Note: the PDK is modified. The flow below ran on IHP SG13G2 with a modified .lib file, in which the cells' delays, pin capacitances and power were randomly rescaled. The results are therefore not those of the original IHP SG13G2. The other PDK files (.lef, .gds, wire RC) are unchanged.

==> config.mk <==
export PLATFORM = ihp-sg13g2
export DESIGN_NAME = seq_shift_unit
export DESIGN_NICKNAME = d
export VERILOG_FILES = /design/src/rtl/seq_shift_pkg.sv /design/src/rtl/seq_shift_unit_step_dp.sv /design/src/rtl/seq_shift_unit.sv
export SDC_FILE = /design/constraint.sdc
export NUM_CORES = 1
export LEC_CHECK = 0
export ABC_AREA = 1
export BUFFER_PORTS_ARGS = -buffer_cell sg13g2_buf_2
export CORE_UTILIZATION = 60
export CTS_BUF_LIST = sg13g2_buf_8 sg13g2_buf_16
export DETAILED_ROUTE_END_ITERATION = 10
export GPL_ROUTABILITY_DRIVEN = 0
export GPL_TIMING_DRIVEN = 1
export LIB_FILES = /design/modified/sg13g2_stdcell_typ_1p20V_25C.lib
export PLACE_DENSITY = 0.81
export SLEW_MARGIN = 20
export SYNTH_ARGS = -nofsm -noshare
export SYNTH_HDL_FRONTEND = slang
export SYNTH_HIERARCHICAL = 1
export SYNTH_SLANG_ARGS = --single-unit
==> constraint.sdc <==
create_clock -name CLK -period 2.9 [get_ports CLK]
set_input_delay 0.145 -clock CLK [delete_from_list [all_inputs] [get_ports CLK]]
set_output_delay 0.145 -clock CLK [all_outputs]
set_load 0.005 [all_outputs]
==> src/rtl/seq_shift_pkg.sv <==
// Shared definitions for the iterative shifter: op codes, FSM states, count helper.
package seq_shift_pkg;

  localparam logic [2:0] OP_LSR = 3'b000;
  localparam logic [2:0] OP_LSL = 3'b001;
  localparam logic [2:0] OP_ASR = 3'b010;
  localparam logic [2:0] OP_ROR = 3'b011;
  localparam logic [2:0] OP_ROL = 3'b100;

  typedef enum logic {
    ST_IDLE  = 1'b0,
    ST_SHIFT = 1'b1
  } state_e;

  // True for the five defined shift/rotate codes.
  function automatic logic op_is_legal(logic [2:0] op);
    return (op <= OP_ROL);
  endfunction

  // Initial remaining count: clamped for shifts, modulo operand width for rotates.
  function automatic int unsigned init_count(logic [2:0] op, int unsigned amt,
                                             int unsigned out_w, int unsigned w);
    case (op)
      OP_LSR, OP_LSL, OP_ASR: return (amt > out_w) ? out_w : amt;
      OP_ROR, OP_ROL:         return amt & (w - 1);
      default:                return 0;
    endcase
  endfunction

endpackage

==> src/rtl/seq_shift_unit_step_dp.sv <==
// Combinational single-step datapath: shifts/rotates the working register by s bits
// and reports the last bit that left (or wrapped around) the field.
module shift_step_dp
  import seq_shift_pkg::*;
#(
  parameter int unsigned WIDTH     = 8,
  parameter int unsigned OUT_WIDTH = 16,
  parameter int unsigned CNT_W     = 5
) (
  input  logic [OUT_WIDTH-1:0] cur,
  input  logic [2:0]           op,
  input  logic [CNT_W-1:0]     s,
  output logic [OUT_WIDTH-1:0] nxt,
  output logic                 out_bit
);

  logic [OUT_WIDTH-1:0] tmp;
  logic [WIDTH-1:0]     lo;
  logic [WIDTH-1:0]     lo_rot;
  logic [WIDTH-1:0]     lo_tmp;
  int unsigned          sh;

  // One step of the selected operation; rotates confine themselves to the low WIDTH bits.
  always_comb begin
    sh      = 32'(s);
    lo      = cur[WIDTH-1:0];
    nxt     = cur;
    out_bit = 1'b0;
    tmp     = '0;
    lo_rot  = '0;
    lo_tmp  = '0;
    if (sh != 0) begin
      case (op)
        OP_LSR: begin
          nxt     = cur >> sh;
          tmp     = cur >> (sh - 1);
          out_bit = tmp[0];
        end
        OP_LSL: begin
          nxt     = cur << sh;
          tmp     = cur >> (OUT_WIDTH - sh);
          out_bit = tmp[0];
        end
        OP_ASR: begin
          nxt     = OUT_WIDTH'($signed(cur) >>> sh);
          tmp     = cur >> (sh - 1);
          out_bit = tmp[0];
        end
        OP_ROR: begin
          lo_rot  = (lo >> sh) | (lo << (WIDTH - sh));
          nxt     = OUT_WIDTH'(lo_rot);
          lo_tmp  = lo >> (sh - 1);
          out_bit = lo_tmp[0];
        end
        OP_ROL: begin
          lo_rot  = (lo << sh) | (lo >> (WIDTH - sh));
          nxt     = OUT_WIDTH'(lo_rot);
          lo_tmp  = lo >> (WIDTH - sh);
          out_bit = lo_tmp[0];
        end
        default: nxt = '0;
      endcase
    end
  end

endmodule

==> src/rtl/seq_shift_unit.sv <==
// Multi-mode iterative shifter (LSR/LSL/ASR/ROR/ROL), STEP bits per cycle,
// start/done handshake with Busy stall and synchronous Kill.
// Optional feature macro: SHIFT_CARRY_EN adds the Carry_OUT port and carry register.
module seq_shift_unit
  import seq_shift_pkg::*;
#(
  parameter int unsigned WIDTH     = 8,
  parameter int unsigned OUT_WIDTH = 16,
  parameter int unsigned SHAMT_W   = 5,
  parameter int unsigned STEP      = 1
) (
  input  logic                 CLK,
  input  logic                 RST,
  input  logic [WIDTH-1:0]     A,
  input  logic [WIDTH-1:0]     B,
  input  logic                 Op_Sel,
  input  logic [2:0]           ALU_FUN,
  input  logic [SHAMT_W-1:0]   Shift_Amt,
  input  logic                 Shift_Enable,
  input  logic                 Kill,
  output logic                 Busy,
  output logic [OUT_WIDTH-1:0] Shift_OUT,
  output logic                 Shift_Flag
`ifdef SHIFT_CARRY_EN
  ,
  output logic                 Carry_OUT
`endif
);

  localparam int unsigned      CNT_W  = $clog2(OUT_WIDTH + 1);
  localparam logic [CNT_W-1:0] STEP_C = CNT_W'(STEP);

  state_e               state_q, state_d;
  logic [OUT_WIDTH-1:0] work_q, work_d;
  logic [2:0]           op_q, op_d;
  logic [CNT_W-1:0]     rem_q, rem_d;
  logic [CNT_W-1:0]     step_s;
  logic                 busy_d;
  logic [OUT_WIDTH-1:0] out_d;
  logic                 flag_d;
  logic [WIDTH-1:0]     operand;
  logic [OUT_WIDTH-1:0] dp_next;
  logic                 dp_bit;
`ifdef SHIFT_CARRY_EN
  logic                 cacc_q, cacc_d;
  logic                 carry_d;
`else
  logic                 unused_dp_bit;
  assign unused_dp_bit = dp_bit;
`endif

  // Bits to move this cycle: never more than STEP, never more than what remains.
  assign step_s  = (rem_q > STEP_C) ? STEP_C : rem_q;
  assign operand = Op_Sel ? B : A;

  shift_step_dp #(
    .WIDTH    (WIDTH),
    .OUT_WIDTH(OUT_WIDTH),
    .CNT_W    (CNT_W)
  ) u_step (
    .cur    (work_q),
    .op     (op_q),
    .s      (step_s),
    .nxt    (dp_next),
    .out_bit(dp_bit)
  );

  // Next-state and next-output logic for the load / shift / complete sequence.
  always_comb begin
    state_d = state_q;
    work_d  = work_q;
    op_d    = op_q;
    rem_d   = rem_q;
    out_d   = Shift_OUT;
    flag_d  = 1'b0;
`ifdef SHIFT_CARRY_EN
    cacc_d  = cacc_q;
    carry_d = Carry_OUT;
`endif
    case (state_q)
      ST_IDLE: begin
        if (Shift_Enable) begin
          op_d  = ALU_FUN;
          rem_d = CNT_W'(init_count(ALU_FUN, 32'(Shift_Amt), OUT_WIDTH, WIDTH));
          if (!op_is_legal(ALU_FUN)) begin
            work_d = '0;
          end else if (ALU_FUN == OP_ASR) begin
            work_d = OUT_WIDTH'($signed(operand));
          end else begin
            work_d = OUT_WIDTH'(operand);
          end
`ifdef SHIFT_CARRY_EN
          cacc_d = 1'b0;
`endif
          state_d = ST_SHIFT;
        end
      end
      ST_SHIFT: begin
        if (Kill) begin
          state_d = ST_IDLE;
        end else if (rem_q == '0) begin
          out_d   = work_q;
          flag_d  = 1'b1;
`ifdef SHIFT_CARRY_EN
          carry_d = cacc_q;
`endif
          state_d = ST_IDLE;
        end else begin
          work_d = dp_next;
          rem_d  = rem_q - step_s;
`ifdef SHIFT_CARRY_EN
          cacc_d = dp_bit;
`endif
        end
      end
      default: state_d = ST_IDLE;
    endcase
    busy_d = (state_d == ST_SHIFT);
  end

  // State, datapath and output registers.
  always_ff @(posedge CLK or posedge RST) begin
    if (RST) begin
      state_q    <= ST_IDLE;
      work_q     <= '0;
      op_q       <= OP_LSR;
      rem_q      <= '0;
      Busy       <= 1'b0;
      Shift_OUT  <= '0;
      Shift_Flag <= 1'b0;
    end else begin
      state_q    <= state_d;
      work_q     <= work_d;
      op_q       <= op_d;
      rem_q      <= rem_d;
      Busy       <= busy_d;
      Shift_OUT  <= out_d;
      Shift_Flag <= flag_d;
    end
  end

`ifdef SHIFT_CARRY_EN
  // Running last-out bit and the carry published on completion.
  always_ff @(posedge CLK or posedge RST) begin
    if (RST) begin
      cacc_q    <= 1'b0;
      Carry_OUT <= 1'b0;
    end else begin
      cacc_q    <= cacc_d;
      Carry_OUT <= carry_d;
    end
  end
`endif

endmodule

==> ihp-sg13g2_excerpts/config.mk <==
# From ihp-sg13g2/config.mk (excerpt)
# The design's config.mk overrides what is set with ?=.
export DONT_USE_CELLS += \
sg13g2_lgcp_1 \
sg13g2_sighold \
sg13g2_slgcp_1 \
sg13g2_dfrbp_2
export IO_PLACER_V ?= Metal2
export IO_PLACER_H ?= Metal3
export MIN_ROUTING_LAYER    ?= Metal2
export MAX_ROUTING_LAYER    ?= Metal5
==> ihp-sg13g2_excerpts/tech.lef <==
# From ihp-sg13g2/lef/sg13g2_tech.lef (excerpt)
LAYER Metal1
  TYPE ROUTING ;
  DIRECTION HORIZONTAL ;
  PITCH 0.42 ;
  WIDTH 0.16 ;
END Metal1
LAYER Metal2
  TYPE ROUTING ;
  DIRECTION VERTICAL ;
  PITCH 0.48 ;
  WIDTH 0.20 ;
END Metal2
LAYER Metal3
  TYPE ROUTING ;
  DIRECTION HORIZONTAL ;
  PITCH 0.42 ;
  WIDTH 0.20 ;
END Metal3
LAYER Metal4
  TYPE ROUTING ;
  DIRECTION VERTICAL ;
  PITCH 0.48 ;
  WIDTH 0.20 ;
END Metal4
LAYER Metal5
  TYPE ROUTING ;
  DIRECTION HORIZONTAL ;
  PITCH 0.42 ;
  WIDTH 0.20 ;
END Metal5
# From ihp-sg13g2/lef/sg13g2_stdcell.lef (excerpt)
SITE CoreSite
  CLASS CORE ;
  SIZE 0.48 BY 3.78 ;
END CoreSite
==> ihp-sg13g2_excerpts/setRC.tcl <==
# From ihp-sg13g2/setRC.tcl (excerpt)
# Resistance in kohm and capacitance in pF, per um of wire. Final timing uses extracted values instead.
set_layer_rc -layer Metal2 -resistance 2.53519E-03 -capacitance 1.69121E-04
set_layer_rc -layer Metal3 -resistance 1.54329E-03 -capacitance 1.82832E-04
set_layer_rc -layer Metal4 -resistance 6.31424E-04 -capacitance 1.66454E-04
set_layer_rc -layer Metal5 -resistance 6.84051E-04 -capacitance 8.57431E-05
set_wire_rc -signal -resistance 2.07259E-03 -capacitance 1.73072E-04
set_wire_rc -clock -resistance 2.48603E-03 -capacitance 1.44812E-04
==> ihp-sg13g2_excerpts/modified/cells.lib <==
/* modified .lib: these are not the original PDK's values */
/* An excerpt, not the whole library; the values are the modified ones that the flow read. It holds,
   for a selection of cell families, the type with the most instances after synthesis of the first
   run. It also covers part of the worst setup path after synthesis of the first run. Delay tables
   are given for some arcs of that path, cut to the rows and columns near its slews and loads.
   Further tables are examples, with their first few index points only. Everything else is left out.
   */
/* /design/modified/sg13g2_stdcell_typ_1p20V_25C.lib (modified) */
library (sg13g2_stdcell_typ_1p20V_25C) {
  delay_model : table_lookup;
  capacitive_load_unit (1,pf);
  leakage_power_unit : "1pW";
  time_unit : "1ns";
  voltage_unit : "1V";
  nom_voltage : 1.2;
  power_lut_template (POWER_7x7ds1) {
    variable_1 : input_transition_time;
    variable_2 : total_output_net_capacitance;
  }
  lu_table_template (TIMING_DELAY_7x7ds1) {
    variable_1 : input_net_transition;
    variable_2 : total_output_net_capacitance;
  }
  power_lut_template (passive_POWER_7x1ds1) {
    variable_1 : input_transition_time;
  }
  cell (sg13g2_a21oi_1) {
    area : 9.072;
    cell_leakage_power : 99.595;
    pin (Y) {
      direction : "output";
      function : "!((A1*A2)+B1)";
      max_capacitance : 0.3;
      timing () {
        related_pin : "A1";
        timing_sense : negative_unate;
        timing_type : combinational;
        cell_rise (TIMING_DELAY_7x7ds1) {
          index_1 ("0.0186, 0.0966, 0.174");
          index_2 ("0.001, 0.0234");
          values ( \
            "0.0586378, 0.223379", \
            "0.0908097, 0.263952", \
            "0.108421, 0.298065" \
          );
        }
      }
      internal_power () {
        related_pin : "B1";
        rise_power (POWER_7x7ds1) {
          index_1 ("0.0186, 0.0966, 0.174");
          index_2 ("0.001, 0.0234, 0.039");
          values ( \
            "0.00240321, 0.0028827, 0.00283847", \
            "0.00233951, 0.00261601, 0.00266748", \
            "0.00250454, 0.00253398, 0.00259774" \
          );
        }
      }
    }
    pin (A1) {
      direction : "input";
      capacitance : 0.00286322;
    }
    pin (A2) {
      direction : "input";
      capacitance : 0.00289702;
    }
    pin (B1) {
      direction : "input";
      capacitance : 0.00273438;
    }
  }
  cell (sg13g2_and2_1) {
    area : 9.072;
    cell_leakage_power : 125.225;
    pin (X) {
      direction : "output";
      function : "(A*B)";
      max_capacitance : 0.3;
      timing () {
        related_pin : "A";
        timing_sense : positive_unate;
        timing_type : combinational;
        cell_rise (TIMING_DELAY_7x7ds1) {
          index_1 ("0.0186, 0.0966, 0.174");
          index_2 ("0.001, 0.0234");
          values ( \
            "0.101435, 0.206675", \
            "0.150685, 0.257415", \
            "0.183005, 0.290998" \
          );
        }
      }
    }
    pin (A) {
      direction : "input";
      capacitance : 0.00335618;
    }
    pin (B) {
      direction : "input";
      capacitance : 0.00334768;
    }
  }
  cell (sg13g2_buf_1) {
    area : 7.2576;
    cell_leakage_power : 52.9522;
    pin (X) {
      direction : "output";
      function : "A";
      max_capacitance : 0.3;
    }
    pin (A) {
      direction : "input";
      capacitance : 0.00264817;
    }
  }
  cell (sg13g2_buf_4) {
    area : 14.5152;
    pin (X) {
      direction : "output";
      function : "A";
      max_capacitance : 1.2;
      timing () {
        related_pin : "A";
        timing_sense : positive_unate;
        timing_type : combinational;
        cell_fall (TIMING_DELAY_7x7ds1) {
          index_1 ("0.0186, 0.0966");
          index_2 ("0.001, 0.0936");
          values ( \
            "0.0855491, 0.173505", \
            "0.136788, 0.226125" \
          );
        }
      }
    }
    pin (A) {
      direction : "input";
      capacitance : 0.00433152;
    }
  }
  cell (sg13g2_dfrbpq_1) {
    area : 48.9888;
    cell_leakage_power : 347.151;
    pin (Q) {
      direction : "output";
      function : "IQ";
      max_capacitance : 0.3;
      timing () {
        related_pin : "CLK";
        timing_sense : non_unate;
        timing_type : rising_edge;
        cell_fall (TIMING_DELAY_7x7ds1) {
          index_1 ("0.0186, 0.0966");
          index_2 ("0.001, 0.0234");
          values ( \
            "0.212913, 0.288583", \
            "0.264814, 0.340657" \
          );
        }
      }
    }
    pin (CLK) {
      direction : "input";
      capacitance : 0.00315744;
      internal_power () {
        rise_power (passive_POWER_7x1ds1) {
          index_1 ("0.0186, 0.0966, 0.174");
          values ( \
            "0.00817463, 0.00788877, 0.00790831" \
          );
        }
      }
    }
    pin (D) {
      direction : "input";
      capacitance : 0.00161837;
    }
    pin (RESET_B) {
      direction : "input";
      capacitance : 0.00579879;
    }
    ff (IQ,IQN) {
      clear : "RESET_B'";
      clocked_on : "CLK";
      next_state : "D";
    }
  }
  cell (sg13g2_inv_1) {
    area : 5.4432;
    cell_leakage_power : 45.3623;
    pin (Y) {
      direction : "output";
      function : "!(A)";
      max_capacitance : 0.3;
      timing () {
        related_pin : "A";
        timing_sense : negative_unate;
        timing_type : combinational;
        cell_fall (TIMING_DELAY_7x7ds1) {
          index_1 ("0.0966, 0.174");
          index_2 ("0.001, 0.0234");
          values ( \
            "0.05278, 0.156741", \
            "0.067041, 0.20202" \
          );
        }
      }
    }
    pin (A) {
      direction : "input";
      capacitance : 0.00298215;
    }
  }
  cell (sg13g2_mux2_1) {
    area : 18.144;
    cell_leakage_power : 110.853;
    pin (X) {
      direction : "output";
      function : "(!S*A0)+(S*A1)";
      max_capacitance : 0.3;
      timing () {
        related_pin : "A0";
        timing_sense : positive_unate;
        timing_type : combinational;
        cell_rise (TIMING_DELAY_7x7ds1) {
          index_1 ("0.0186, 0.0966");
          index_2 ("0.001, 0.0234");
          values ( \
            "0.0940926, 0.1782", \
            "0.136389, 0.220893" \
          );
        }
      }
    }
    pin (A0) {
      direction : "input";
      capacitance : 0.00347569;
    }
    pin (A1) {
      direction : "input";
      capacitance : 0.00360576;
    }
    pin (S) {
      direction : "input";
      capacitance : 0.00631289;
    }
  }
  cell (sg13g2_nand2_1) {
    area : 7.2576;
    cell_leakage_power : 66.6214;
    pin (Y) {
      direction : "output";
      function : "!(A*B)";
      max_capacitance : 0.3;
    }
    pin (A) {
      direction : "input";
      capacitance : 0.00282821;
    }
    pin (B) {
      direction : "input";
      capacitance : 0.00291856;
    }
  }
  cell (sg13g2_nand2_2) {
    area : 10.8864;
    pin (Y) {
      direction : "output";
      function : "!(A*B)";
      max_capacitance : 0.6;
      timing () {
        related_pin : "A";
        timing_sense : negative_unate;
        timing_type : combinational;
        cell_fall (TIMING_DELAY_7x7ds1) {
          index_1 ("0.0966, 0.174");
          index_2 ("0.001, 0.0468");
          values ( \
            "0.0739696, 0.258225", \
            "0.0918983, 0.312881" \
          );
        }
      }
    }
    pin (A) {
      direction : "input";
      capacitance : 0.00547979;
    }
    pin (B) {
      direction : "input";
      capacitance : 0.00559887;
    }
  }
  cell (sg13g2_nor2_1) {
    area : 7.2576;
    cell_leakage_power : 41.4618;
    pin (Y) {
      direction : "output";
      function : "!(A+B)";
      max_capacitance : 0.3;
    }
    pin (A) {
      direction : "input";
      capacitance : 0.00380085;
    }
    pin (B) {
      direction : "input";
      capacitance : 0.00364882;
    }
  }
  cell (sg13g2_nor2b_1) {
    area : 9.072;
    pin (Y) {
      direction : "output";
      function : "!(A+!B_N)";
      max_capacitance : 0.3;
      timing () {
        related_pin : "B_N";
        timing_sense : positive_unate;
        timing_type : combinational;
        cell_fall (TIMING_DELAY_7x7ds1) {
          index_1 ("0.0186, 0.0966");
          index_2 ("0.001, 0.0234, 0.039");
          values ( \
            "0.0872145, 0.16712, 0.218914", \
            "0.136639, 0.218293, 0.270202" \
          );
        }
      }
    }
    pin (A) {
      direction : "input";
      capacitance : 0.00365435;
    }
    pin (B_N) {
      direction : "input";
      capacitance : 0.00283241;
    }
  }
  cell (sg13g2_o21ai_1) {
    area : 9.072;
    cell_leakage_power : 107.644;
    pin (Y) {
      direction : "output";
      function : "!((A1+A2)*B1)";
      max_capacitance : 0.3;
      timing () {
        related_pin : "A2";
        timing_sense : negative_unate;
        timing_type : combinational;
        cell_fall (TIMING_DELAY_7x7ds1) {
          index_1 ("0.0966, 0.174");
          index_2 ("0.001, 0.0234");
          values ( \
            "0.0744531, 0.200802", \
            "0.0895728, 0.235206" \
          );
        }
      }
      internal_power () {
        related_pin : "B1";
        rise_power (POWER_7x7ds1) {
          index_1 ("0.0186, 0.0966");
          index_2 ("0.001, 0.0234");
          values ( \
            "0.00122556, 0.00159721", \
            "0.00111457, 0.0014264" \
          );
        }
      }
    }
    pin (A1) {
      direction : "input";
      capacitance : 0.00394471;
    }
    pin (A2) {
      direction : "input";
      capacitance : 0.0039085;
    }
    pin (B1) {
      direction : "input";
      capacitance : 0.00375527;
    }
  }
  cell (sg13g2_tielo) {
    area : 7.2576;
    cell_leakage_power : 30.081;
    pin (L_LO) {
      direction : "output";
      function : "0";
    }
  }
  cell (sg13g2_xnor2_1) {
    area : 14.5152;
    cell_leakage_power : 161.657;
    pin (Y) {
      direction : "output";
      function : "!(A^B)";
      max_capacitance : 0.3;
      timing () {
        related_pin : "A";
        timing_sense : non_unate;
        timing_type : combinational;
        cell_rise (TIMING_DELAY_7x7ds1) {
          index_1 ("0.0186, 0.0966");
          index_2 ("0.001, 0.0234");
          values ( \
            "0.0723468, 0.247932", \
            "0.108977, 0.290715" \
          );
        }
      }
    }
    pin (A) {
      direction : "input";
      capacitance : 0.00809538;
    }
    pin (B) {
      direction : "input";
      capacitance : 0.00732717;
    }
  }
}
Results with the modified .lib:
* After elaboration in Yosys (flattened, before gate mapping) *
Index checks and enable logic that the tools add are counted.

operators by class
  add/sub/neg operators = 2
  eq/ne operators = 12
  reduce and logical (&&, ||, !) cells = 10
  order comparisons = 3
  shifts and indexed selects = 7
  mux-type cells = 23
  bitwise logic cells = 4

operators with widths
  operator                                                        number
  two-way mux 16 bit                                              6
  one-hot mux 16 bit (5 select lines)                             1
  one-hot mux 16 bit (2 select lines)                             1
  << shifter 8 x 32 -> 8 bit                                      1
  >> shifter 8 x 32 -> 8 bit                                      1
  two-way mux 5 bit                                               5
  one-hot mux 5 bit (2 select lines)                              2
  OR 8 bit                                                        2
  << shifter 16 x 5 -> 16 bit                                     1
  >> shifter 16 x 5 -> 16 bit                                     1
  >>> shifter 16 x 5 -> 16 bit                                    1
  equality test 3 x 2 -> 1 bit (second input constant)            4
  two-way mux 8 bit                                               1
  << shifter 8 x 5 -> 8 bit                                       1
  >> shifter 8 x 5 -> 8 bit                                       1
  equality test 3 x 1 -> 1 bit (second input constant)            2
  equality test 3 bit (second input constant)                     2
  zero test 3 bit                                                 2
  two-way mux 1 bit                                               6
  inequality test 2 bit (second input constant)                   3
  AND reduction 3 bit                                             2
  subtractor 4 x 5 -> 6 bit (first input constant)                1
  greater-than comparator 5 x 1 -> 1 bit (second input constant)  1
  greater-than comparator 5 bit (second input constant)           1
  other kinds (11)                                                12

word-level totals
  bits in registers = 42
  bits of input ports = 29
  output and inout bits = 18
  logic and storage cells = 67

* Depth between registers and ports, before layout *
Gate-level depths: netlist of the first run.

  depth in word-level cells = 10
  depth in mapped cells = 19
  depth with buffers taken out = 17

* By module *
Netlist of the first run, hierarchy kept.

modules (own cells, without submodules)
  module          seq. area each (sq um)  instances  area each (sq um)  cells each
  shift_step_dp   0.0                     1          4,341.3            503
  seq_shift_unit  2,057.5                 1          3,766.4            217

* Worst setup path after synthesis of the first run *
Ideal clock, no wire load.

  path kind = reg2reg
  start point = reg rem_q[3]
  end point = reg work_q[5]
  slack = 335 ps
  library setup time = 185 ps
  period minus slack after synthesis = 2,565 ps
  data arrival time = 2,380 ps
  path buffers = 2
  data required time = 2,715 ps
  stages on the path, launching flop included = 17
  cell sequence = dfrbpq_1 > nor3_2 > nand2_2 > buf_8 > nor2_2 > nand2_2 > nand2_2 > inv_1 > buf_4 > nor2_1 > inv_1 > nor2_1 > o21ai_1 > nor2b_1 > a21oi_1 > a22oi_1 > o21ai_1

on the way
  word-level cells in the longest chain between the ends = 10
  elaborated cells between the ends (all ways) = 22
  those cells by class = 1 x add/sub; 1 x order compare; 2 x eq/ne; 7 x shift; 6 x mux; 2 x bitwise; 3 x reduce/logical

ends and longest elaborated chain
  element                                                                   line                                                        text
  from (decl)                                                               seq_shift_unit.sv:36                                        logic [CNT_W-1:0] rem_q, rem_d;
  from (signal assigned)                                                    seq_shift_unit.sv:135                                       rem_q <= rem_d;
  greater-than comparator 5 x 1 -> 1 bit (*)                                seq_shift_unit.sv:53                                        assign step_s = (rem_q > STEP_C) ? STEP_C : rem_q;
  two-way mux 5 bit (*)                                                     seq_shift_unit.sv:53
  net step_s[0]                                                             seq_shift_unit.sv:37                                        logic [CNT_W-1:0] step_s;
  subtractor 4 x 5 -> 6 bit                                                 seq_shift_unit_step_dp.sv:50, seq_shift_unit_step_dp.sv:56
  >> shifter 8 x 32 -> 8 bit or << shifter 8 x 32 -> 8 bit (tied branches)  seq_shift_unit_step_dp.sv:56, seq_shift_unit_step_dp.sv:50
  OR 8 bit (on tied branches)                                               seq_shift_unit_step_dp.sv:56, seq_shift_unit_step_dp.sv:50
  one-hot mux 16 bit (5 select lines) (*)                                   seq_shift_unit_step_dp.sv:33                                case (op)
  two-way mux 16 bit (*)                                                    seq_shift_unit_step_dp.sv:32                                if (sh != 0) begin
  net dp_next[5]                                                            seq_shift_unit.sv:42                                        logic [OUT_WIDTH-1:0] dp_next;
  two-way mux 16 bit (*)                                                    seq_shift_unit.sv:101                                       end else if (rem_q == '0) begin
  two-way mux 16 bit (*)                                                    seq_shift_unit.sv:99                                        if (Kill) begin
  one-hot mux 16 bit (2 select lines) (*)                                   seq_shift_unit.sv:80                                        case (state_q)
  to (signal assigned)                                                      seq_shift_unit.sv:133                                       work_q <= work_d;
  to (decl)                                                                 seq_shift_unit.sv:34                                        logic [OUT_WIDTH-1:0] work_q, work_d;

Mark *: on every way through the listed nets, which the timed path passes. The rest lies on a longest branch. The select of a mux whose other input is x is not followed.
A chain may end at the register's enable or synchronous reset.

* Worst setup path after layout of the first run *
  start point = reg rem_q[2]
  end point = reg work_q[5]

Same word-level chain as after synthesis.

* Use of the excerpt's cells after synthesis of the first run *
instances and area
  cell type         number  total area (sq um)
  nand2_1           124     899.9
  o21ai_1           109     988.8
  a21oi_1           102     925.3
  inv_1             92      500.8
  nor2_1            66      479.0
  dfrbpq_1          42      2,057.5
  mux2_1            17      308.4
  nand2_2           15      163.3
  buf_1             10      72.6
  buf_4             6       87.1
  and2_1            6       54.4
  xnor2_1           5       72.6
  nor2b_1           4       36.3
  tielo             1       7.3
  other types (20)  121     1,454.3
  all cells         720     8,107.7

* Worst setup path after synthesis of the first run, arc by arc *
Ideal clock, no wire load.

start of the path
  path kind = reg2reg
  launch clock arrival = 0.0000 ns

arcs
  cell type  timing arc  transitions  input transition (ns)  load (pF)  arc delay (ns)
  dfrbpq_1   CLK->Q      rise->fall   0.0000                 0.0220     0.2714
  nor3_2     B->Y        fall->rise   0.1031                 0.0097     0.1930
  nand2_2    A->Y        rise->fall   0.1534                 0.0257     0.2009
  buf_8      A->X        fall->fall   0.1618                 0.0278     0.1793
  nor2_2     B->Y        fall->rise   0.0432                 0.0169     0.1318
  nand2_2    A->Y        rise->fall   0.1330                 0.0174     0.1544
  nand2_2    A->Y        fall->rise   0.1223                 0.0202     0.1265
  inv_1      A->Y        rise->fall   0.1038                 0.0109     0.1013
  buf_4      A->X        fall->fall   0.0727                 0.0282     0.1473
  nor2_1     A->Y        fall->rise   0.0517                 0.0098     0.1552
  inv_1      A->Y        rise->fall   0.1680                 0.0077     0.1054
  nor2_1     A->Y        fall->rise   0.0753                 0.0041     0.1157
  o21ai_1    A2->Y       rise->fall   0.1030                 0.0028     0.0860
  nor2b_1    B_N->Y      fall->fall   0.0603                 0.0029     0.1205
  a21oi_1    A1->Y       fall->rise   0.0364                 0.0030     0.0808
  a22oi_1    A2->Y       rise->fall   0.0730                 0.0037     0.1018
  o21ai_1    A2->Y       fall->rise   0.0939                 0.0016     0.1086

at the end point
  data arrival time = 2.3800 ns
  data required time = 2.7149 ns
  slack = 0.3349 ns

Results with the modified .lib:
==> flow_summary.ini, run 1 <==
[critical_path]
r2r_start = rem_q[2]
cp_max_fo = 4
r2r_end = work_q[5]
crit_end = work_q[5]
reg2reg_depth = 17
start_kind = register
cp.arrival_ps = 2900
path_class = register to register
startpoint = rem_q[2]
worstPathRequired_ps = 3000
r2r_slack_ps = 100
timing.critical_path.to_type = register

[final_layout]
mostFrequentLayoutCell = o21ai_1
nNetsFinal = 783
drive_gt1_frac = 0.154
stdcell_count = 758
diodes = 0
final_cell_mix = o21ai_1 (105), nand2_1 (103), inv_1 (90), a21oi_1 (90), nor2_1 (64)
syn_to_final_growth_pct = 8.34

[detailed_routing]
drc = 0
drt_iter0_drc = 673
routed_wl_mm = 19.3
firstDrtPassIters = 5
wire_per_inst_um = 25.4
num_vias = 5182
final_antenna_net_count = 0
routed_via_density = 6.84

[timing]
worstMarginPinSlew_ps = 506
finalMaxSlewViolations = 0
fanout_violations = 0
holdWs_ps = 181
hold_viol = 0
finClkSkew_ps = 4.20
period_share = 0.966
rsz0062_at_grt = true
period_minus_slack_ps = 2800
slew_headroom = 0.798
setup_viol = 0
max_freq_ghz = 0.357

[clock_network]
cts_hold_buf = 0
cts_made_buffers = 9
cts_tree = done
clkTransAtPathRegs_ps = 40
clock_latency_ps = 270
clock-sinks = 42
clockBufferDepth = 2
h-tree-depth = 3
root_buffer = buf_8

[placed_design]
dpl.cell_count = 734
port_buffers = 46
dp_hpwl_mm = 15.1

[power]
clockPowerShare = 0.140
peakVddDrop_v = 0.00511
internal_power_w = 0.00150
p_switching_w = 0.00132
seq_power_share = 0.361
power_density_nw_per_um2 = 338
pwr-share-comb = 0.499
swShare = 0.468
power_leakage_nw = 168

[synthesis]
synth.avg_cell_area_um2 = 11.4
synth_cells = 676
syn_area_um2 = 7730
yosys_warnings = 4

[grt]
antenna_found_initial = 0
grt_overflow_total = 0
grt_use_total = 0.119
grt_start_max_net_pins = 36
grt_pass1_vias = 4933
grt_pass1_wl_mm = 30.4

[flow_run]
drv_cap = 0

[floorplan]
ios = 47
nWellTaps = 0
die-area_um2 = 22000
fp.dieW_um = 148
fp.dieH_um = 148
num_rows = 29
start_util = 0.625
core_area_um2 = 12400

[outcome]
status = finished, final reports clean

[worst_hold_path]
hold_depth = 3
hp-class = input pin to register
==> metrics by stage <==
| stage | worst slack [ps] | utilization | TNS (ps) | power, W | instance area (um2) |
|---|---|---|---|---|---|
| after detailed placement | 14.4 | 0.645 | 0 | 0.00231 | 7980 |
| after floorplan | 368 | - | 0 | 0.00195 | 7750 |
| final | 97.4 | 0.677 | 0 | 0.00283 | 8370 |
| after global routing | -66.2 | 0.677 | -162 | 0.00303 | 8370 |
| after global placement | 59.1 | 0.645 | 0 | 0.00228 | 7980 |
| after CTS | 58.5 | 0.667 | 0 | 0.00272 | 8250 |
==> power groups by stage <==
stage          Combinational (W)  Clock (W)  Sequential (W)
2_1_floorplan           0.000995          0        0.000958
3_3_place_gp             0.00127          0         0.00101
4_1_cts                  0.00131   0.000400         0.00101
3_5_place_dp             0.00129          0         0.00102
5_1_grt                  0.00156   0.000424         0.00104
6_report                 0.00141   0.000397         0.00102
==> state kept, by name (all words and copies together) (netlist names) <==
register    count
Shift_OUT      16
op_q            3
rem_q           5
work_q         16
state_q         1
Shift_Flag      1
==> what timing repair did <==
| item | 4_1_cts | 5_1_grt |
|---|---|---|
| gates resized for setup | 0 | 22 |
| endpoints found under the setup margin | 2 | 14 |
| setup buffers | 3 | 6 |
| pin swaps | 0 | 7 |
| hold endpoints to repair | 0 | 0 |
| gates cloned | 0 | 0 |
==> routing by layer <==
layer	part of all wire	global-route usage	wire [um]	vias up
Metal1	-	-	-	2432
Metal3	0.43	0.182	8250	396
Metal5	0.0066	0	128	-
Metal2	0.44	0.296	8580	2340
Metal4	0.12	0.0119	2330	14
==> area by class of cell <==
cell class              count  area, um2
clock buffers               9        212
clock inverters             6       32.7
fillers                   676       3990
inverters                  95        559
multi-input cells         506       4660
flip-flops and latches     42       2060
tie cells                   4       29.0
repair buffers             96        816
==> critical path, stage by stage (launching register included) <==
cell and delay, ps:
dfrbpq_1 290, nor3_2 200, nand2_2 190, buf_2 180, nor2_2 110, buf_2 150, inv_1 90, nor2_2 150
nor2_2 120, nand2_2 100, nor2_1 130, inv_1 120, nor2_1 100, o21ai_1 160, nor2b_1 200, a21oi_1 120
a22oi_1 140, o21ai_1 90
==> worst min path at each step <==
stage | start | to | slack [ps]
floorplan | ALU_FUN[1] | op_q[1] | 330
global route | Shift_Amt[2] | rem_q[2] | 190
global placement | Shift_OUT[12] | Shift_OUT[12] | 420
CTS | Shift_Amt[0] | rem_q[0] | 160
detailed placement | Shift_OUT[8] | Shift_OUT[8] | 420
finish | Shift_Amt[0] | rem_q[0] | 180
No activity file was read; power rests on OpenSTA's default activity.
==> inputs of run 2 (changes only) <==
- CELL_PAD_IN_SITES_DETAIL_PLACEMENT: unset -> 0
- CELL_PAD_IN_SITES_GLOBAL_PLACEMENT: unset -> 1
- CORE_UTILIZATION: 60 -> 46
- PLACE_DENSITY: 0.81 -> unset
- PLACE_DENSITY_LB_ADDON: unset -> 0.1
Results with the modified .lib:
==> run 2 against run 1 <==
Non-clock buffer count rose by 30. Die area increased by 23%. Via count decreased by 1.5%. Critical endpoint is now work_q[6].
==> flow_summary.ini, run 2 (same netlist as run 1, synthesis figures left out) <==
[outcome]
status = finished, final reports clean

[critical_path]
r2r_slack_ps = 140
path_class = register to register
max_stage_delay_ps = 270
cp_max_fo = 4
crit_slowest_cell = dfrbpq_1
r2r_start = rem_q[3]
cp.arrival_ps = 2840
reg2reg_depth = 17
crit_top_cell = nor2_1
timing.critical_path.to_type = register
worstPathRequired_ps = 2970
start_kind = register
r2r_end = work_q[6]
cp_cell_sequence = nor3_2 > nand2_2 > buf_4 > buf_8 > nor2_2 > nand2_2 > buf_1 > nor2_1 > buf_1 > nor2_1 > inv_1 > a21oi_1 > nand2_1 > nor2_1 > a22oi_1 > a22oi_1 > o21ai_1

[floorplan]
start_util = 0.480
die-area_um2 = 27100
core_area_um2 = 16100
fp.dieW_um = 165
ios = 47
fp.dieH_um = 165
num_rows = 33
nWellTaps = 0

[timing]
fanout_violations = 0
period_share = 0.953
hold_viol = 0
holdWs_ps = 174
rsz0062_at_grt = true
slew_headroom = 0.745
finClkSkew_ps = 3.49
worstMarginPinSlew_ps = 639
setup_viol = 0
finalMaxSlewViolations = 0
period_minus_slack_ps = 2760
worst_slack_ps = 137
max_freq_ghz = 0.362

[detailed_routing]
wire_per_inst_um = 25.6
routed_wl_mm = 20.2
drc = 0
firstDrtPassIters = 5
wl_metal3_mm = 9.53
routed_via_density = 6.48
num_vias = 5105
wl_metal2_mm = 9.08
final_antenna_net_count = 0
dr_wl_metal4_mm = 1.49
drt_iter0_drc = 377

[final_layout]
drive_gt1_frac = 0.140
mostFrequentLayoutCell = nand2_1
final_cell_mix = nand2_1 (109), o21ai_1 (105), inv_1 (90)
reg.largest.list = Shift_OUT: 16 flops, work_q: 16 flops, rem_q: 5 flops
nNetsFinal = 813
syn_to_final_growth_pct = 11.2
diodes = 0

[clock_network]
clock_latency_ps = 260
clockBufferDepth = 2
root_buffer = buf_8
cts_tree = done
clock-sinks = 42
h-tree-depth = 3
cts_made_buffers = 9
clkTransAtPathRegs_ps = 40

[worst_hold_path]
hp-class = input pin to register
hold_depth = 3
min-delay-start = Shift_Amt[0]
worstHoldEndpoint = rem_q[0]

[grt]
grt_pass1_vias = 4919
grt_overflow_total = 0
antenna_found_initial = 0
grt_pass1_wl_mm = 31.3
grt_use_total = 0.101
grt_start_max_net_pins = 36

[power]
power_leakage_nw = 277
power_density_nw_per_um2 = 339
peakVddDrop_v = 0.00376

[flow_run]
drv_cap = 0

[placed_design]
dp_slack_ps = -33.7
port_buffers = 46
dp_hpwl_mm = 16.1
run 2: final cells by class:
class | instances | area (um2)
Multi-Input combinational cell | 506 | 4640
Tie cell | 4 | 29.0
Sequential cell | 42 | 2060
Inverter | 95 | 559
Clock inverter | 6 | 32.7
Clock buffer | 9 | 212
Timing Repair Buffer | 126 | 1060
Fill cell | 1000 | 7510
run 2: repair_timing:
action                                  in CTS  in global routing
hold buffers                                 0                  0
resized for setup                            0                 18
setup buffers                                1                 11
pin swaps                                    1                 14
endpoints found under the setup margin       1                  9
run 2: worst max path at each step:
stage,from,to,slack [ps],cells past startpoint
6_report,rem_q[3],work_q[6],140,17
5_1_grt,rem_q[4],work_q[5],-20,17
4_1_cts,rem_q[4],work_q[3],20,16
3_5_place_dp,rem_q[4],work_q[3],-30,16
3_3_place_gp,rem_q[4],work_q[3],50,16
2_1_floorplan,rem_q[3],work_q[5],370,16
run 2: critical path: cells and delay by family (launching register included):
kind                   cells  cell delay (ps)
AO/OA/AOI/OAI              4              460
AND/OR/NAND/NOR            8             1080
flip-flops                 1              270
buffers and inverters      5              770
run 2: per-stage QoR:
step           power, W  TNS [ps]  utilization  instance area [um2]  instances
6_report        0.00292         0        0.534                 8590        788
3_5_place_dp    0.00240     -33.7        0.508                 8180        761
5_1_grt         0.00312     -54.5        0.534                 8590        788
2_1_floorplan   0.00195         0            -                 7750        679
3_3_place_gp    0.00241         0        0.508                 8180        761
4_1_cts         0.00281         0        0.523                 8430        777
run 2: routing by layer:
| layer | part of all wire | track usage | vias to the layer above |
|---|---|---|---|
| Metal5 | 0.0041 | 0.00174 | - |
| Metal4 | 0.074 | 0.00676 | 12 |
| Metal3 | 0.47 | 0.170 | 263 |
| Metal2 | 0.45 | 0.233 | 2338 |
| Metal1 | - | - | 2492 |
run 2: power breakdown:
part,switching (W),internal (W),total (W)
Sequential,0.000169,0.000830,0.000998
Combinational,0.00101,0.000513,0.00152
Clock,0.000177,0.000220,0.000397
Total,0.00135,0.00156,0.00292
==> inputs of run 3 (changes only) <==
- ABC_AREA: 1 -> unset
- CORE_UTILIZATION: 46 -> 49
Results with the modified .lib:
==> run 3 against run 2 <==
Design area increased by 6.9%. Sequential share of layout area shrank 1.6 points. Die area up 2.3%. Worst hold slack better by 15 ps. Register-to-register slack improved by 30 ps. Routed wire length grew 2.8%. Via count decreased by 7.7%. First-iteration DRC count decreased by 3.2%.
==> flow_summary.ini, run 3 <==
[floorplan]
die-area_um2 = 27700
core_area_um2 = 16800
num_rows = 34
ios = 47
fp.dieH_um = 167
fp.dieW_um = 167
nWellTaps = 0
start_util = 0.503

[final_layout]
diodes = 0
nNetsFinal = 683
mostFrequentLayoutCell = mux2_1
syn_to_final_growth_pct = 8.44
reg.largest.list = Shift_OUT: 16 flops, work_q: 16 flops, rem_q: 5 flops
drive_gt1_frac = 0.153
final_cell_mix = mux2_1 (79), buf_2 (62), buf_1 (50)

[timing]
worstMarginPinSlew_ps = 634
setup_tns_ps = 0
finClkSkew_ps = 3.14
max_freq_ghz = 0.365
period_minus_slack_ps = 2740
fanout_violations = 0
finalMaxSlewViolations = 0
slew_headroom = 0.747
setup_viol = 0
period_share = 0.944
hold_viol = 0

[grt]
grt_use_total = 0.101
top_usage_layer = Metal2
antenna_found_initial = 0
grt_overflow_total = 0
globalRoutemetal4Util = 0.00966
grt_pass1_vias = 4776
grt_pass1_wl_mm = 32.3
grt_use_metal2 = 0.244
metal3_usage = 0.159
grt_start_max_net_pins = 46

[synthesis]
yosys_warnings = 4
synth.avg_cell_area_um2 = 14.7
synth_cells = 577
syn_area_um2 = 8470

[detailed_routing]
final_antenna_net_count = 0
num_vias = 4712
wl_metal2_mm = 9.46
routed_via_density = 7.16
routed_wl_mm = 20.7
wire_per_inst_um = 31.5
wl_metal3_mm = 9.64
firstDrtPassIters = 5
dr_wl_metal4_mm = 1.64
drt_iter0_drc = 365
drc = 0

[placed_design]
port_buffers = 46
dp_hpwl_mm = 16.4

[clock_network]
clkTransAtPathRegs_ps = 40
clock_latency_ps = 260
h-tree-depth = 3
cts_hold_buf = 0
clock-sinks = 42
clockBufferDepth = 2
cts_tree = done
root_buffer = buf_8
cts_made_buffers = 9

[worst_hold_path]
hp-class = input pin to register

[power]
power_leakage_nw = 278
power_w = 0.00322
peakVddDrop_v = 0.00349
power_density_nw_per_um2 = 351

[critical_path]
worstPathRequired_ps = 3000
crit_top_cell = o21ai_1
crit_buf_inv = 3
start_kind = register
crit_family = compound AO/OA/AOI/OAI gates
cp.arrival_ps = 2840
cp_cell_sequence = nor3_2 > nand2_2 > buf_2 > a21o_1 > o21ai_1 > buf_2 > nand2_2 > o21ai_1 > nand3_1 > a22oi_1 > inv_1 > o21ai_1 > mux2_1
path_class = register to register
cp_max_fo = 6
timing.critical_path.to_type = register
crit_slowest_cell = dfrbpq_1
max_stage_delay_ps = 320

[outcome]
status = finished, final reports clean

[flow_run]
drv_cap = 0
[run 3: cell count changes in the layout (fill, tap and decap cells not counted), sizes merged, moves of 20 or more]
cell	previous run	this run
a21oi	93	39
inv	101	46
mux2	17	88
mux4	0	20
nand2	124	37
nor2	73	42
o21ai	105	42
[run 3: path summary, 6_finish.rpt]
| check | startpoint | end | slack (ps) | cells after the start |
|---|---|---|---|---|
| setup / recovery | rem_q[0] | work_q[2] | 160 | 13 |
| hold / removal | ALU_FUN[2] | op_q[2] | 190 | 2 |
| setup reg to reg | rem_q[0] | work_q[2] | 160 | 13 |
| hold reg to reg | Shift_OUT[15] | Shift_OUT[15] | 440 | 1 |
| max in group asynchronous | RST | Shift_OUT[3] | 1740 | 4 |
| min in group asynchronous | RST | Shift_OUT[12] | 330 | 2 |
[run 3: timing repair]
item | CTS | global route
setup buffers | 0 | 3
setup endpoints to repair | 0 | 9
gates resized for setup | 0 | 14
[run 3: worst register-to-register path, delay by kind of cell (launching register included)]
family	cells	stage delay (ps)
DFF	1	320
buffers and inverters	3	510
and+or+nand+nor	4	760
muxes	1	140
AOI/OAI and AO/OA	5	850
[run 3: report_power, final]
part,switching (W),internal [W]
combinational,0.000985,0.000874
sequential,0.000172,0.000803
clock,0.000168,0.000220
total,0.00132,0.00190
[run 3: metrics by stage]
stage	utilization	cells	area (um2)	hold WS (ps)	setup WS, ps
6_report	0.546	658	9190	189	162
5_1_grt	0.546	658	9190	182	-72.2
4_1_cts	0.540	655	9100	175	106
3_5_place_dp	0.526	640	8850	424	143
3_3_place_gp	0.526	640	8850	424	224
2_1_floorplan	-	587	8550	300	353
[run 3: routing by layer]
layer	part of all wire	vias to the layer above
Metal5	0.00019	-
Metal4	0.079	2
Metal3	0.46	238
Metal2	0.46	2186
Metal1	-	2286
[run 3: cell type report]
cell class | instances | area, um2
clock inverter | 6 | 32.7
inverter | 40 | 230
clock buffer | 9 | 212
sequential | 42 | 2060
multi-input combinational | 434 | 5560
tie | 11 | 79.8
fill | 997 | 7650
timing repair buffer | 116 | 1010
